==> src/rtl/add4_acc_pkg.sv <==
// Shared types and widths for the 4-bit group accumulator.
// Optional feature macro: ADD4_ACC_OVF_EN (sticky group overflow on out_ovf).
package add4_acc_pkg;

  localparam int DATA_W = 4;
  localparam int CNT_W  = 4;

  typedef enum logic [1:0] {
    IDLE  = 2'd0,
    ACCUM = 2'd1,
    DONE  = 2'd2
  } state_t;

endpackage

==> src/rtl/add4_accumulator_ripple.sv <==
// Combinational DATA_W-bit ripple-carry adder (module ripple_add4_core).
// Each stage keeps its carry in its own net so the chain has no self-referencing vector.
module ripple_add4_core
  import add4_acc_pkg::*;
(
  input  logic [DATA_W-1:0] a,
  input  logic [DATA_W-1:0] b,
  input  logic              cin,
  output logic [DATA_W-1:0] sum,
  output logic              cout
);

  for (genvar gi = 0; gi < DATA_W; gi++) begin : g_bit
    logic c_in;
    logic c_out;
    if (gi == 0) begin : g_first
      assign c_in = cin;
    end else begin : g_chain
      assign c_in = g_bit[gi-1].c_out;
    end
    assign sum[gi] = a[gi] ^ b[gi] ^ c_in;
    assign c_out   = (a[gi] & b[gi]) | (c_in & (a[gi] ^ b[gi]));
  end

  assign cout = g_bit[DATA_W-1].c_out;

endmodule

==> src/rtl/add4_accumulator.sv <==
// Sums groups of 4-bit operands (closed by in_last or MAX_TERMS) and presents one result per group.
// Optional feature macro: ADD4_ACC_OVF_EN builds the sticky carry register driving out_ovf.
module add4_accumulator
  import add4_acc_pkg::*;
#(
  parameter int MAX_TERMS = 15
) (
  input  logic              clk,
  input  logic              rst_n,
  input  logic              in_valid,
  output logic              in_ready,
  input  logic [DATA_W-1:0] in_data,
  input  logic              in_last,
  output logic              out_valid,
  input  logic              out_ready,
  output logic [DATA_W-1:0] out_sum,
  output logic              out_cout,
  output logic [CNT_W-1:0]  out_count,
  output logic              out_ovf
);

  state_t            state_reg;
  state_t            state_next;
  logic [DATA_W-1:0] acc_reg;
  logic [CNT_W-1:0]  count_reg;
  logic              last_carry_reg;

  logic [DATA_W-1:0] add_sum;
  logic              add_cout;
  logic [CNT_W-1:0]  count_next;
  logic              closing;
  logic              in_fire;
  logic              out_fire;

  ripple_add4_core u_adder (
    .a    (acc_reg),
    .b    (in_data),
    .cin  (1'b0),
    .sum  (add_sum),
    .cout (add_cout)
  );

  assign count_next = count_reg + CNT_W'(1);
  // Count is zero in IDLE, so this also closes the first beat when MAX_TERMS is 1.
  assign closing    = in_last || (count_next == CNT_W'(MAX_TERMS));
  assign in_fire    = in_valid && in_ready;
  assign out_fire   = out_valid && out_ready;

  always_ff @(posedge clk or negedge rst_n) begin
    if (!rst_n) begin
      state_reg <= IDLE;
    end else begin
      state_reg <= state_next;
    end
  end

  always_comb begin
    state_next = state_reg;
    in_ready   = 1'b0;
    out_valid  = 1'b0;
    case (state_reg)
      IDLE, ACCUM: begin
        in_ready = 1'b1;
        if (in_valid) begin
          state_next = closing ? DONE : ACCUM;
        end
      end
      DONE: begin
        out_valid = 1'b1;
        if (out_ready) begin
          state_next = IDLE;
        end
      end
      default: state_next = IDLE;
    endcase
  end

  // Accumulator state doubles as the result registers; it is frozen in DONE and cleared on handoff.
  always_ff @(posedge clk or negedge rst_n) begin
    if (!rst_n) begin
      acc_reg        <= '0;
      count_reg      <= '0;
      last_carry_reg <= 1'b0;
    end else if (out_fire) begin
      acc_reg        <= '0;
      count_reg      <= '0;
      last_carry_reg <= 1'b0;
    end else if (in_fire) begin
      acc_reg        <= add_sum;
      count_reg      <= count_next;
      last_carry_reg <= add_cout;
    end
  end

  assign out_sum   = acc_reg;
  assign out_cout  = last_carry_reg;
  assign out_count = count_reg;

`ifdef ADD4_ACC_OVF_EN
  logic sticky_reg;

  always_ff @(posedge clk or negedge rst_n) begin
    if (!rst_n) begin
      sticky_reg <= 1'b0;
    end else if (out_fire) begin
      sticky_reg <= 1'b0;
    end else if (in_fire) begin
      sticky_reg <= sticky_reg | add_cout;
    end
  end

  assign out_ovf = sticky_reg;
`else
  assign out_ovf = 1'b0;
`endif

endmodule

==> config.mk <==
export PLATFORM = asap7
export DESIGN_NAME = add4_accumulator
export DESIGN_NICKNAME = d
export VERILOG_FILES = /design/src/rtl/add4_acc_pkg.sv /design/src/rtl/add4_accumulator_ripple.sv /design/src/rtl/add4_accumulator.sv
export SDC_FILE = /design/constraint.sdc
export NUM_CORES = 1
export LEC_CHECK = 0
export BUFFER_PORTS_ARGS = -buffer_cell BUFx2_ASAP7_75t_R
export CORE_AREA = 1 1 5.5 6.2
export CORNER = BC
export DETAILED_ROUTE_END_ITERATION = 6
export DIE_AREA = 0 0 6.5 7.2
export HOLD_SLACK_MARGIN = 3.0
export PLACE_DENSITY = 0.7
export REMOVE_ABC_BUFFERS = 1
export SYNTH_ARGS = -nofsm -noshare
export SYNTH_HDL_FRONTEND = slang
export SYNTH_HIERARCHICAL = 1
export SYNTH_MINIMUM_KEEP_SIZE = 0
export SYNTH_SLANG_ARGS = --single-unit
==> constraint.sdc <==
# times in ps, capacitances in fF
create_clock -name clk -period 230 [get_ports clk]
set_input_delay 34.5 -clock clk [delete_from_list [all_inputs] [get_ports clk]]
set_output_delay 34.5 -clock clk [all_outputs]
set_load 1 [all_outputs]
### Word-level counts from Yosys, hierarchy flattened

Cells that the tools add are included.

* add/subtract/negate cells: 1
* equal/unequal tests: 5
* multiplexer cells: 12
* bitwise operators: 17
* reduce and logical (&&, ||, !) cells: 7

Operators with widths (count)
* 2-to-1 mux 4 bit: 4
* bitwise AND 1 bit: 7
* bitwise XOR 1 bit: 7
* 2-to-1 mux 2 bit: 3
* adder 4 x 1 -> 4 bit, second input constant: 1
* equality test 4 bit, second input constant: 1
* 2-to-1 mux 1 bit: 4
* inequality test 2 bit, second input constant: 2
* case mux 2 bit (2 select lines): 1
* OR 1 bit: 3
* equality test 2 x 1 -> 1 bit, second input constant: 1
* equality test 2 bit, second input constant: 1
* logical AND 1 bit: 2
* logical NOT 2 bit: 1
* AND reduction 2 bit: 1
* nonzero test 2 bit: 1
* OR reduction 2 bit: 1
* logical OR 1 bit: 1

* register bits after elaboration: 11
* output and inout bits: 12
* logic and storage cells: 46

### Longest topological paths before layout

Gate-level depths: netlist of the first run.

* depth after elaboration: 9
* mapped depth: 10
* depth with buffers taken out: 10

### Hierarchy

The synthesis of the first run kept the hierarchy.

By module, submodules not included
* add4_accumulator: instances 1, cells an instance 56, area each 8.267 um2, sequential area each 4.170 um2
* ripple_add4_core: instances 1, cells an instance 12, area each 1.400 um2, sequential area each 0.000 um2

### Least setup slack after synthesis of the first run

Ideal clock, no wire load.

* kind: register -> register
* start point: register acc_reg[0] (netlist: out_sum[0])
* end point: register acc_reg[3] (netlist: out_sum[3])
* setup time: 14.8 ps
* arrival time: 215.3 ps
* data required time: 215.2 ps
* slack: -0.1 ps
* cell stages (with the launch flop): 11
* path buffers: 0
* clock period less this slack: 230.1 ps
* cells stage by stage: DFFASRHQNx1 -> INVx1 -> FAx1 -> INVx3 -> FAx1 -> INVx3 -> FAx1 -> INVx3 -> FAx1 -> INVx3 -> OA211x2

* cells in the longest elaborated chain, start to end: 8

RTL lines
* start: declaration: RTL line add4_accumulator.sv:24 `logic [DATA_W-1:0] acc_reg;`
* start signal: assignment: RTL line add4_accumulator.sv:89 `acc_reg <= add_sum;`
* bitwise AND 1 bit (2 in series): RTL line add4_accumulator_ripple.sv:22 `assign c_out = (a[gi] & b[gi]) | (c_in & (a[gi] ^ b[gi]));`
* OR 1 bit: RTL line add4_accumulator_ripple.sv:22
* bitwise AND 1 bit: RTL line add4_accumulator_ripple.sv:22
* OR 1 bit: RTL line add4_accumulator_ripple.sv:22
* bitwise XOR 1 bit: RTL line add4_accumulator_ripple.sv:21 `assign sum[gi] = a[gi] ^ b[gi] ^ c_in;`
* via add_sum[3]: RTL line add4_accumulator.sv:28 `logic [DATA_W-1:0] add_sum;`
* 2-to-1 mux 4 bit: RTL line add4_accumulator.sv:88 `end else if (in_fire) begin`
* 2-to-1 mux 4 bit: RTL line add4_accumulator.sv:84 `end else if (out_fire) begin`

The timed path passes the listed nets, and every way through them passes these cells. The select of a mux whose other input is x is not followed.
A chain may end at the register's enable or synchronous reset.

### Final worst setup path of the first run

Same ends and word-level chain as after synthesis.

==> metrics.md, run 1 <==
| Metric | Value |
|---|---|
| Arrival time worst endpoint | about 250 ps |
| Top Ports | 21 |
| Sequential-to-total area share from yosys stat | between 40% and 50% |
| DR iter-0 viols | 12 |
| Routability cong. | 0.479 |
| DR DRC count | 0 |
| DP Worst Slack | -7.88 ps |
| Global-route wire length before repair | 273 µm |
| R2R Setup Slk | -7 ps |
| Hold Vio Cnt, Final | 0 |
| Row cnt | 18 |
| Syn Std Cell Area | about 9.7 µm² |
| CTS buffer count | 3 |
| Largest net degree at the start of global routing | 17 |
| Core ar. | 21.5 µm² |
| RSZ-0062 raised after global routing | true |
| Post-DP HPWL | around 130 µm |
| Port Buf Inserts | 19 |
| Tcrit/Tclk final | 103% |
| H-tree levels | 1 |
| Root buffer selected by CTS | BUFx2 |
| Worst-case clock buffer depth | 2 |
| Violated checks | negative setup slack |
| Share of layout cells above drive strength 1 | 45.0% |
| Clk_skew | 1.62 ps |
| Leading cell type in the layout, fill and taps excluded | BUFx2 |
| Nets | about 110 |
| Worst setup margin | -6.61 ps |
| DRT antenna net count | 0 |
| Worst vdd ir | 0.00864 V |
| Status | finished with violations |
| Initial Util | between 40% and 50% |
| Final Max Tran Viols | 0 |
| Via density | ~4.8 |
| Inst Count DP | about 130 |
| Area grow syn2layout | 31.1% |
| Fin cells | 136 |
| Total track usage | 4.74% |
| Leakage power | 5.60 nW |
| Syn_area_per_cell | 0.142 µm² |
| Vias in the first global route | 621 |
| # Max-Cap Violations | 0 |
| Total power | 0.000422 W |
| Final std cell area, no fill | 12.7 µm² |
| Critical Path RT | roughly 250 ps |
| Crit path capture type | flip-flop |
| Ant. Diodes | 0 |
| Hold bufs inserted after CTS | 0 |
| Crit path max fanout | 2 |
| Gate Count Post-Synth | 68 |
| Clock transition at path regs | 15 ps |
| Vias | 647 |
| Die H | 7.20 µm |
| Netlist cell types | 23 |
| Min-delay worst type | primary input to asynchronous set/reset pin |
| CTS tree | done |
| YS warnings | 33 |
| Crit path launch type | flip-flop |
| Worst-skew pair later-pin latency | 30 ps |
| Sink Count | 11 |
| Routed len/inst | about 1.2 µm |
| Setup CP Type | flip-flop to flip-flop |
| Gr ovfl total | 0 |
| Number of fill cells | 124 |
| Synth Register Bits | 11 |
| Fmax | 4230 MHz |
| Placed inst area | ~12 µm² |
| Most frequent cells in the layout | BUFx2 (23), INVx1 (11), DFFASRHQNx1 (11), TIEHIx1 (11), INVx3 (8) |
| Drt total wl | around 160 µm |
| Die X | roughly 6.5 µm |
| Worst-Margin Slew | 59.8 ps |
| Final setup viols | 1 |
| Die Footprint | 46.8 µm² |
| Iteration count of the initial detailed-routing pass | 2 |
| Cell Pwr Density | 33300 nW/µm² |
| Slew Limit Headroom | 81.3% |
| Final min period | 237 ps |
## path summary, 6_finish.rpt
kind	start	end	cells past startpoint
hold reg to reg	state_reg[0]	state_reg[0]	2
hold / removal	rst_n	out_count[2]	1
setup / recovery	out_sum[0]	out_sum[3]	10
max in group asynchronous	rst_n	state_reg[0]	1
setup reg to reg	out_sum[0]	out_sum[3]	10
min in group clk	in_valid	state_reg[1]	2
## kinds of logic after synthesis
| family | share of synthesized area [%] |
|---|---|
| AO/OA/AOI/OAI | 17.6 |
| XOR/XNOR | 1.66 |
| adder cells (fa/ha/maj) | 8.45 |
| buffers and inverters | 13.7 |
| flip-flops | 43.1 |
| other | 0.905 |
| AND/OR/NAND/NOR | 14.5 |
## critical path, stage by stage (launching register included)
cell	delay (ps)
DFFASRHQNx1	48
INVx2	10
FAx1	23
INVx3	8
FAx1	22
INVx3	8
FAx1	22
INVx3	9
FAx1	45
INVx3	8
OA211x2	19
## power by group
| group | switching, W | internal (W) |
|---|---|---|
| Clock | 0.0000243 | 0.0000231 |
| Sequential | 0.0000335 | 0.000115 |
| Combinational | 0.000108 | 0.000117 |
## metal layers
layer / vias up / global-route usage [%] / routed length, µm
M7: - / 0 / 0
M6: 0 / 0 / 0
M5: 0 / 3.73 / 10
M4: 11 / 1.62 / 15
M3: 40 / 8.71 / 76
M2: 344 / 9.53 / 56
M1: 252 / - / -
## synth_stat cells, drive strengths merged
cell type  count  share of area (%)
AO21           1               0.90
BUF            2                2.3
OA31           1                2.3
OR3            3                2.7
OR2            1               0.90
AO31           1                2.4
XNOR2          1                1.7
FA             4                8.4
AND5           1                1.2
OA211          6                7.2
DFFASRHQN     11                 43
TIEHI          1               0.45
NAND2          6                6.0
AO32           1                1.2
INV           20                 11
OAI21          3                3.6
TIELO          1               0.45
AND2           2                1.8
NOR2           1               0.90
AND3           1               0.90
## layout make-up
cell class / count / area [µm²] / share of cell area, %
clock buffer: 4 / 0.292 / 2.30
timing repair buffer: 19 / 1.39 / 10.9
tap: 36 / 1.05 / 8.29
multi-input combinational: 33 / 4.08 / 32.2
sequential: 11 / 4.17 / 32.9
inverter: 20 / 1.12 / 8.86
tie: 13 / 0.569 / 4.49
## timing repair
item                       CTS  global route
gates resized for setup      1             0
setup buffers                0             0
setup endpoints to repair    1             1
pin swaps                    2             1
## stage by stage
step                hold slack, ps  TNS [ps]  utilization, %
floorplan                     17.6    -0.180               -
finish                        4.36     -6.61            58.9
global placement              39.1     -4.91            57.5
global route                  3.96     -11.5            58.9
detailed placement            39.1     -7.88            57.5
CTS                           4.36     -7.38            58.9
(Power assumes the default switching activity.)
==> inputs of run 2 (changes only) <==
--- a/config.mk
+++ b/config.mk
@@ -5,13 +5,14 @@
 export SDC_FILE = /design/constraint.sdc
 export NUM_CORES = 1
 export LEC_CHECK = 0
+export ABC_AREA = 1
 export BUFFER_PORTS_ARGS = -buffer_cell BUFx2_ASAP7_75t_R
-export CORE_AREA = 1 1 5.5 6.2
+export CORE_AREA = 1 1 5.7 6.4
 export CORNER = BC
 export DETAILED_ROUTE_END_ITERATION = 6
-export DIE_AREA = 0 0 6.5 7.2
+export DIE_AREA = 0 0 6.7 7.4
 export HOLD_SLACK_MARGIN = 3.0
-export PLACE_DENSITY = 0.7
+export PLACE_DENSITY = 0.71
 export REMOVE_ABC_BUFFERS = 1
 export SYNTH_ARGS = -nofsm -noshare
 export SYNTH_HDL_FRONTEND = slang
==> run 2 against run 1 <==
  * Combinational power rose by 13%
  * Global-route usage is essentially flat
  * The run still ends with negative setup slack unresolved
  * Power increased by 8.0%
  * Hold slack better by 0.23 ps
  * Sequential share of layout area fell by 2.4 points
  * Design area grew 7.8%
  * Synthesized cell count up 12%
  * Via count rose by 7.6%
  * Worst setup slack gained 0.078 ps
  * Clock-buffer cell count unchanged
  * Area after synthesis increased by 11%
  * First-iteration DRC count is 83% lower
==> metrics.md, run 2 <==
| Metric | Value |
|---|---|
| Status | finished with violations |
| Violated checks | negative setup slack |
| # Max-Cap Violations | 0 (unchanged) |
| DRT antenna net count | 0 (unchanged) |
| Gr ovfl total | 0 (unchanged) |
| Main synth FF type | DFFASRHQNx1 |
| Die X | 6.70 µm (+3.1%) |
| Syn_area_per_cell | 0.142 µm² (-0.27%) |
| CP Cell Sequence | INVx2, FAx1, INVx3, FAx1, INVx3, FAx1, INVx3, FAx1, INVx3, NOR2x1, AOI211x1 |
| Critical Path RT | 246 ps (about the same) |
| DR DRC count | 0 (unchanged) |
| Cell Pwr Density | 33300 nW/µm² (+0.17%) |
| Gate Count Post-Synth | 76 (+12%) |
| Number of setup buffers added after CTS | 0 (unchanged) |
| Most numerous cell in the Yosys netlist | DFFASRHQNx1 |
| Total track usage | 4.78% (+0.033 points) |
| Drt total wl | 165 µm (+3.8%) |
| Final min period | 237 ps (-0.0782 ps) |
| Slowest CP cell | DFFASRHQNx1 |
| Final Max Tran Viols | 0 (unchanged) |
| Via density | 4.77 (+0.21%) |
| Iteration count of the initial detailed-routing pass | 2 (unchanged) |
| Nets | 122 (+7.0%) |
| Worst-skew pair later-pin latency | 29 ps (about the same) |
| Layout Utilization | 57.3% (-1.5 points) |
| Hold Vio Cnt, Final | 0 (unchanged) |
| Worst-case clock buffer depth | 2 (unchanged) |
| Worst r2r src | out_sum[0] |
| Critical R2R Capture | out_sum[3] |
| Routed len/inst | 1.13 µm (-3.3%) |
| DR iter-0 viols | 2 (-10) |
| Post-DP HPWL | 139 µm (+11%) |
| Initial Util | 45.2% (+0.31 points) |
| Die H | 7.40 µm (+2.8%) |
| Syn Std Cell Area | 10.8 µm² (+11%) |
| Worst setup margin | -6.53 ps (+0.0782 ps) |
| CTS buffer count | 3 (unchanged) |
| Core ar. | 23.8 µm² (+11%) |
| Sink Count | 11 (unchanged) |
| Crit path launch type | flip-flop |
| Die Footprint | 49.6 µm² (+5.9%) |
| Clock transition at path regs | 15 ps (about the same) |
| Netlist cell types | 23 (unchanged) |
| YS warnings | 33 (unchanged) |
| Crit path max fanout | 2 (unchanged) |
| Setup CP Type | flip-flop to flip-flop |
| Inst Count DP | 142 (+7.6%) |
| Most frequent cells in the layout | BUFx2 (23), DFFASRHQNx1 (11), TIEHIx1 (11) |
| Crit path capture type | flip-flop |
| Vias in the first global route | 692 (+11%) |
| Asr flop ratio synth | 100% (unchanged) |
| Largest net degree at the start of global routing | 16 (-1) |
| Vias | 696 (+7.6%) |
| Port Buf Inserts | 19 (unchanged) |
| Final setup viols | 1 (unchanged) |
| Clk_skew | 1.66 ps (+0.0415 ps) |
| Post-synth top area cell | DFFASRHQNx1 |
| R2R Setup Slk | -7 ps (about the same) |
| Ant. Diodes | 0 (unchanged) |
| Worst-Margin Slew | 68.1 ps (+8.32 ps) |
| RSZ-0062 raised after global routing | true |
| Sequential-to-total area share from yosys stat | 38.7% (-4.4 points) |
| Tcrit/Tclk final | 103% (about the same) |
| Routability cong. | 0.468 (-2.3%) |
| Share of the synthesized area in the top cell type | 38.7% (-4.4 points) |
| Row cnt | 19 (+1) |
| Slew Limit Headroom | 78.7% (-2.6 points) |
| Synth Register Bits | 11 (unchanged) |
| Leakage power | 5.90 nW (+5.4%) |
| H-tree levels | 1 (unchanged) |
| Top Ports | 21 (unchanged) |
| Worst vdd ir | 0.00965 V (+12%) |
| Fmax | 4230 MHz (about the same) |
| DP Worst Slack | -8.00 ps (-0.121 ps) |
| Reg2reg path depth | 11 (+1) |
| Crit path max-delay family | adder cells |
| Buf/Inv on CP | 5 (unchanged) |
| Share of layout cells above drive strength 1 | 40.7% (-4.3 points) |
| Min-delay worst type | primary input to asynchronous set/reset pin |
| Fin cells | 146 (+7.4%) |
| Root buffer selected by CTS | BUFx2 |
| CTS tree | done |
| Arrival time worst endpoint | 253 ps (about the same) |
| Top cells by count, synth | DFFASRHQNx1 (11), INVx1 (9), NOR2x1 (9), INVx3 (8), AOI211x1 (6) |
| Area grow syn2layout | 26.8% |
| Leading cell type in the layout, fill and taps excluded | BUFx2 |
| Area contributors post-synth | DFFASRHQNx1 (39%), AOI211x1 (9.7%), FAx1 (7.6%), NOR2x1 (7.3%), INVx3 (5.4%) |
| Global-route wire length before repair | 290 µm (+6.2%) |
| CP max stage delay | 46 ps (-2 ps) |
[run 2: cell types whose count changed in the layout (fill, tap and decap cells not counted), moves of 2 or more]
cell / delta
AND2x2: -2
AOI211x1: +6
AOI21x1: +2
INVx1: -3
INVx2: +4
NAND2x1: -2
NOR2x1: +8
NOR2x2: +2
OA211x2: -6
OR3x1: -3
[run 2: area by class of cell]
type	instances	area [µm²]
fill	144	10.2
multi-input combinational	38	4.74
sequential	11	4.17
clock buffer	4	0.292
tie	13	0.569
timing repair buffer	20	1.47
inverter	22	1.31
tap	38	1.11
[run 2: repair_timing]
action | 4_1_cts | 5_1_grt
resized for setup | 1 | 0
hold buffers | 0 | 0
setup endpoints to repair | 1 | 1
[run 2: cell families (layout without fill, tap and decap cells)]
kind of cell / count (synthesis) / after routing / share of synthesized area (%)
flops: 11 / 11 / 38.7
fa+ha+maj: 4 / 4 / 7.58
other cells: 2 / 13 / 0.812
buf+inv: 25 / 46 / 16.5
simple gates: 20 / 20 / 18.7
compound gates: 14 / 14 / 17.7
[run 2: power breakdown]
group / internal [W] / leakage (nW) / total (W) / switching [W]
combinational: 0.000113 / 4.43 / 0.000256 / 0.000143
sequential: 0.000119 / 1.29 / 0.000153 / 0.0000341
clock: 0.0000230 / 0.174 / 0.0000464 / 0.0000234
[run 2: how the worst max path moves through the flow]
| stage | startpoint | to | slack, ps | depth (start not counted) |
|---|---|---|---|---|
| 6_report | out_sum[0] | out_sum[3] | -7 | 11 |
| 5_1_grt | out_sum[0] | out_sum[3] | -15 | 11 |
| 4_1_cts | out_sum[0] | out_sum[3] | -7 | 11 |
| 3_5_place_dp | out_sum[0] | out_sum[3] | -8 | 11 |
| 3_3_place_gp | out_sum[0] | out_sum[3] | -6 | 11 |
| 2_1_floorplan | out_sum[0] | out_sum[3] | -3 | 11 |
[run 2: metal layers]
metal / up-vias / global-route usage, % / routed length, µm
M7: - / 0 / 0
M6: 0 / 0 / 0
M5: 0 / 2.99 / 14
M4: 18 / 2.20 / 14
M3: 37 / 9.13 / 80
M2: 373 / 9.39 / 54
M1: 268 / - / -
[run 2: per-stage QoR]
stage	setup TNS (ps)	area (µm²)	hold slack (ps)	power (W)
after floorplan	-2.84	10.8	17.6	0.000351
after global placement	-5.55	13.4	39.2	0.000410
after detailed placement	-8.00	13.4	39.2	0.000413
after CTS	-7.29	13.7	4.69	0.000461
after global routing	-15.1	13.7	4.08	0.000477
final	-6.53	13.7	4.59	0.000455
==> inputs of run 3 (changes only) <==
--- a/config.mk
+++ b/config.mk
@@ -6,7 +6,7 @@
 export NUM_CORES = 1
 export LEC_CHECK = 0
 export ABC_AREA = 1
-export BUFFER_PORTS_ARGS = -buffer_cell BUFx2_ASAP7_75t_R
+export BUFFER_PORTS_ARGS = -buffer_cell BUFx4_ASAP7_75t_R
 export CORE_AREA = 1 1 5.7 6.4
 export CORNER = BC
 export DETAILED_ROUTE_END_ITERATION = 6
==> run 3 against run 2 <==
  * The run still ends with negative setup slack unresolved
  * Hold slack lost 1.2 ps
  * Combinational power grew 9.4%
  * Routed wire length down 2.4%
==> metrics.md, run 3 (synthesis results as in run 2) <==
| Metric | Value |
|---|---|
| Worst-skew pair later-pin latency | 29 ps (about the same) |
| Worst-case clock buffer depth | 2 (unchanged) |
| Root buffer selected by CTS | BUFx2 |
| CTS buffer count | 3 (unchanged) |
| Critical Path RT | 245 ps (-2 ps) |
| Gr ovfl total | 0 (unchanged) |
| GRT M2 Usage | 8.35% (-1.0 points) |
| Sequential power share | 31.9% (-1.8 points) |
| Post-DP HPWL | 135 µm (-2.7%) |
| Int Pwr | 0.000278 W (+9.2%) |
| RSZ-0062 raised after global routing | true |
| Total power | 0.000480 W (+5.3%) |
| Routability cong. | 0.474 (+1.2%) |
| Leakage power | 6.54 nW (+11%) |
| Violated checks | negative setup slack |
| Crit path launch type | flip-flop |
| Final min period | 240 ps (+3.65 ps) |
| Crit path max-delay family | adder cells |
| Placed inst area | 13.9 µm² (+4.1%) |
| Drt total wl | 161 µm (-2.4%) |
| Area grow syn2layout | 31.9% |
| Largest net degree at the start of global routing | 16 (unchanged) |
| Clock transition at path regs | 15 ps (about the same) |
| DRT antenna net count | 0 (unchanged) |
| Number of fill cells | 146 (+1.4%) |
| Clk_skew | 1.54 ps (-0.125 ps) |
| Worst-Margin Slew | 69.0 ps (+0.910 ps) |
| Net switching power | 0.000201 W (+0.29%) |
| Port Buf Inserts | 19 (unchanged) |
| Slew Limit Headroom | 78.4% (-0.28 points) |
| Share of layout cells above drive strength 1 | 40.7% (unchanged) |
| Arrival time worst endpoint | 255 ps (+2 ps) |
| Setup CP Type | flip-flop to flip-flop |
| Crit path max fanout | 2 (unchanged) |
| Worst setup margin | -10.2 ps (-3.65 ps) |
| Min-delay worst type | primary input to asynchronous set/reset pin |
| Hold Vio Cnt, Final | 0 (unchanged) |
| DP Worst Slack | -10.3 ps (-2.31 ps) |
| Setup tns final | -10.2 ps (-3.65 ps) |
| Via density | 4.70 (-1.4%) |
| Buf/Inv on CP | 5 (unchanged) |
| Status | finished with violations |
| Switching share of power | 42.0% (-2.1 points) |
| Sink Count | 11 (unchanged) |
| Final std cell area, no fill | 14.2 µm² (+4.1%) |
| Die H | 7.40 µm (unchanged) |
| Reg area | 4.17 µm² (unchanged) |
| Global-route wire length before repair | 274 µm (-5.5%) |
| Vias in the first global route | 714 (+3.2%) |
| Routed len/inst | 1.10 µm (-2.4%) |
| H-tree levels | 1 (unchanged) |
| Leading cell type in the layout, fill and taps excluded | BUFx4 |
| Final Max Tran Viols | 0 (unchanged) |
| Final setup viols | 1 (unchanged) |
| Die X | 6.70 µm (unchanged) |
| Vias | 686 (-1.4%) |
| Die Footprint | 49.6 µm² (unchanged) |
| Tcrit/Tclk final | 104% (+1.6 points) |
| Fmax | 4160 MHz (-1.5%) |
| # Max-Cap Violations | 0 (unchanged) |
| Cell Pwr Density | 33700 nW/µm² (+1.2%) |
| Initial Util | 45.2% (unchanged) |
| M4 usage | 1.49% (-0.70 points) |
| DR DRC count | 0 (unchanged) |
| Hold slack | 3.40 ps (-1.19 ps) |
| Row cnt | 19 (unchanged) |
| DR iter-0 viols | 22 (+20) |
| Top Ports | 21 (unchanged) |
| Nets | 122 (unchanged) |
| Worst vdd ir | 0.00912 V (-5.4%) |
| Footprint of the multi-input gates | 4.74 µm² (unchanged) |
| Ant. Diodes | 0 (unchanged) |
| Top Usage Layer GRT | M3 |
| Crit path capture type | flip-flop |
| Slowest CP cell | DFFASRHQNx1 |
| CP max stage delay | 46 ps (about the same) |
| CTS tree | done |
| Logic pwr share | 58.4% (+2.3 points) |
| Iteration count of the initial detailed-routing pass | 2 (unchanged) |
| CP Cell Sequence | INVx2, FAx1, INVx3, FAx1, INVx3, FAx1, INVx3, FAx1, INVx3, NOR2x1, AOI211x1 |
| Most frequent cells in the layout | BUFx4 (19), DFFASRHQNx1 (11), TIEHIx1 (11) |
| Total track usage | 4.51% (-0.26 points) |
| M3 Track Usage GR | 9.26% (+0.13 points) |
| Clock power share | 9.7% (-0.5 points) |
| Core ar. | 23.8 µm² (unchanged) |
==> run 3: layout make-up <==
class                   instances  area share [%]
flip-flops and latches         11            29.3
inverters                      22            9.23
repair buffers                 20            14.3
multi-input cells              38            33.3
tie cells                      13            4.00
clock buffers                   4            2.05
well taps                      38            7.79
==> run 3: per-layer routing <==
metal	up-vias	wire length, µm
M7	-	0
M6	0	0
M5	0	15
M4	18	12
M3	32	83
M2	368	51
M1	268	-
==> run 3: path summary, 6_finish.rpt <==
kind | startpoint | endpoint | slack [ps] | cells past startpoint
setup / recovery | out_sum[0] | out_sum[3] | -10 | 11
hold reg to reg | out_cout | out_cout | 44 | 1
hold / removal | rst_n | state_reg[0] | 3 | 1
min in group clk | in_valid | state_reg[0] | 17 | 2
setup reg to reg | out_sum[0] | out_sum[3] | -10 | 11
max in group asynchronous | rst_n | out_sum[0] | 214 | 1
==> run 3: repair_timing <==
item                                    CTS  global route
endpoints found under the setup margin    1             1
pin swaps                                 2             0
setup buffers                             0             0
gates resized for setup                   1             0
hold endpoints to repair                  0             0
hold buffers                              0             0
==> run 3: metrics by stage <==
stage / cells / util, %
global placement: 142 / 58.4
CTS: 146 / 59.7
floorplan: 84 / -
detailed placement: 142 / 58.4
finish: 146 / 59.7
global route: 146 / 59.7
==> run 3: power groups by stage <==
stage | Clock, W | Sequential (W) | Combinational, W
floorplan | 0 | 0.000152 | 0.000199
global placement | 0 | 0.000153 | 0.000280
detailed placement | 0 | 0.000154 | 0.000281
CTS | 0.0000475 | 0.000153 | 0.000283
global route | 0.0000486 | 0.000155 | 0.000294
finish | 0.0000465 | 0.000153 | 0.000280
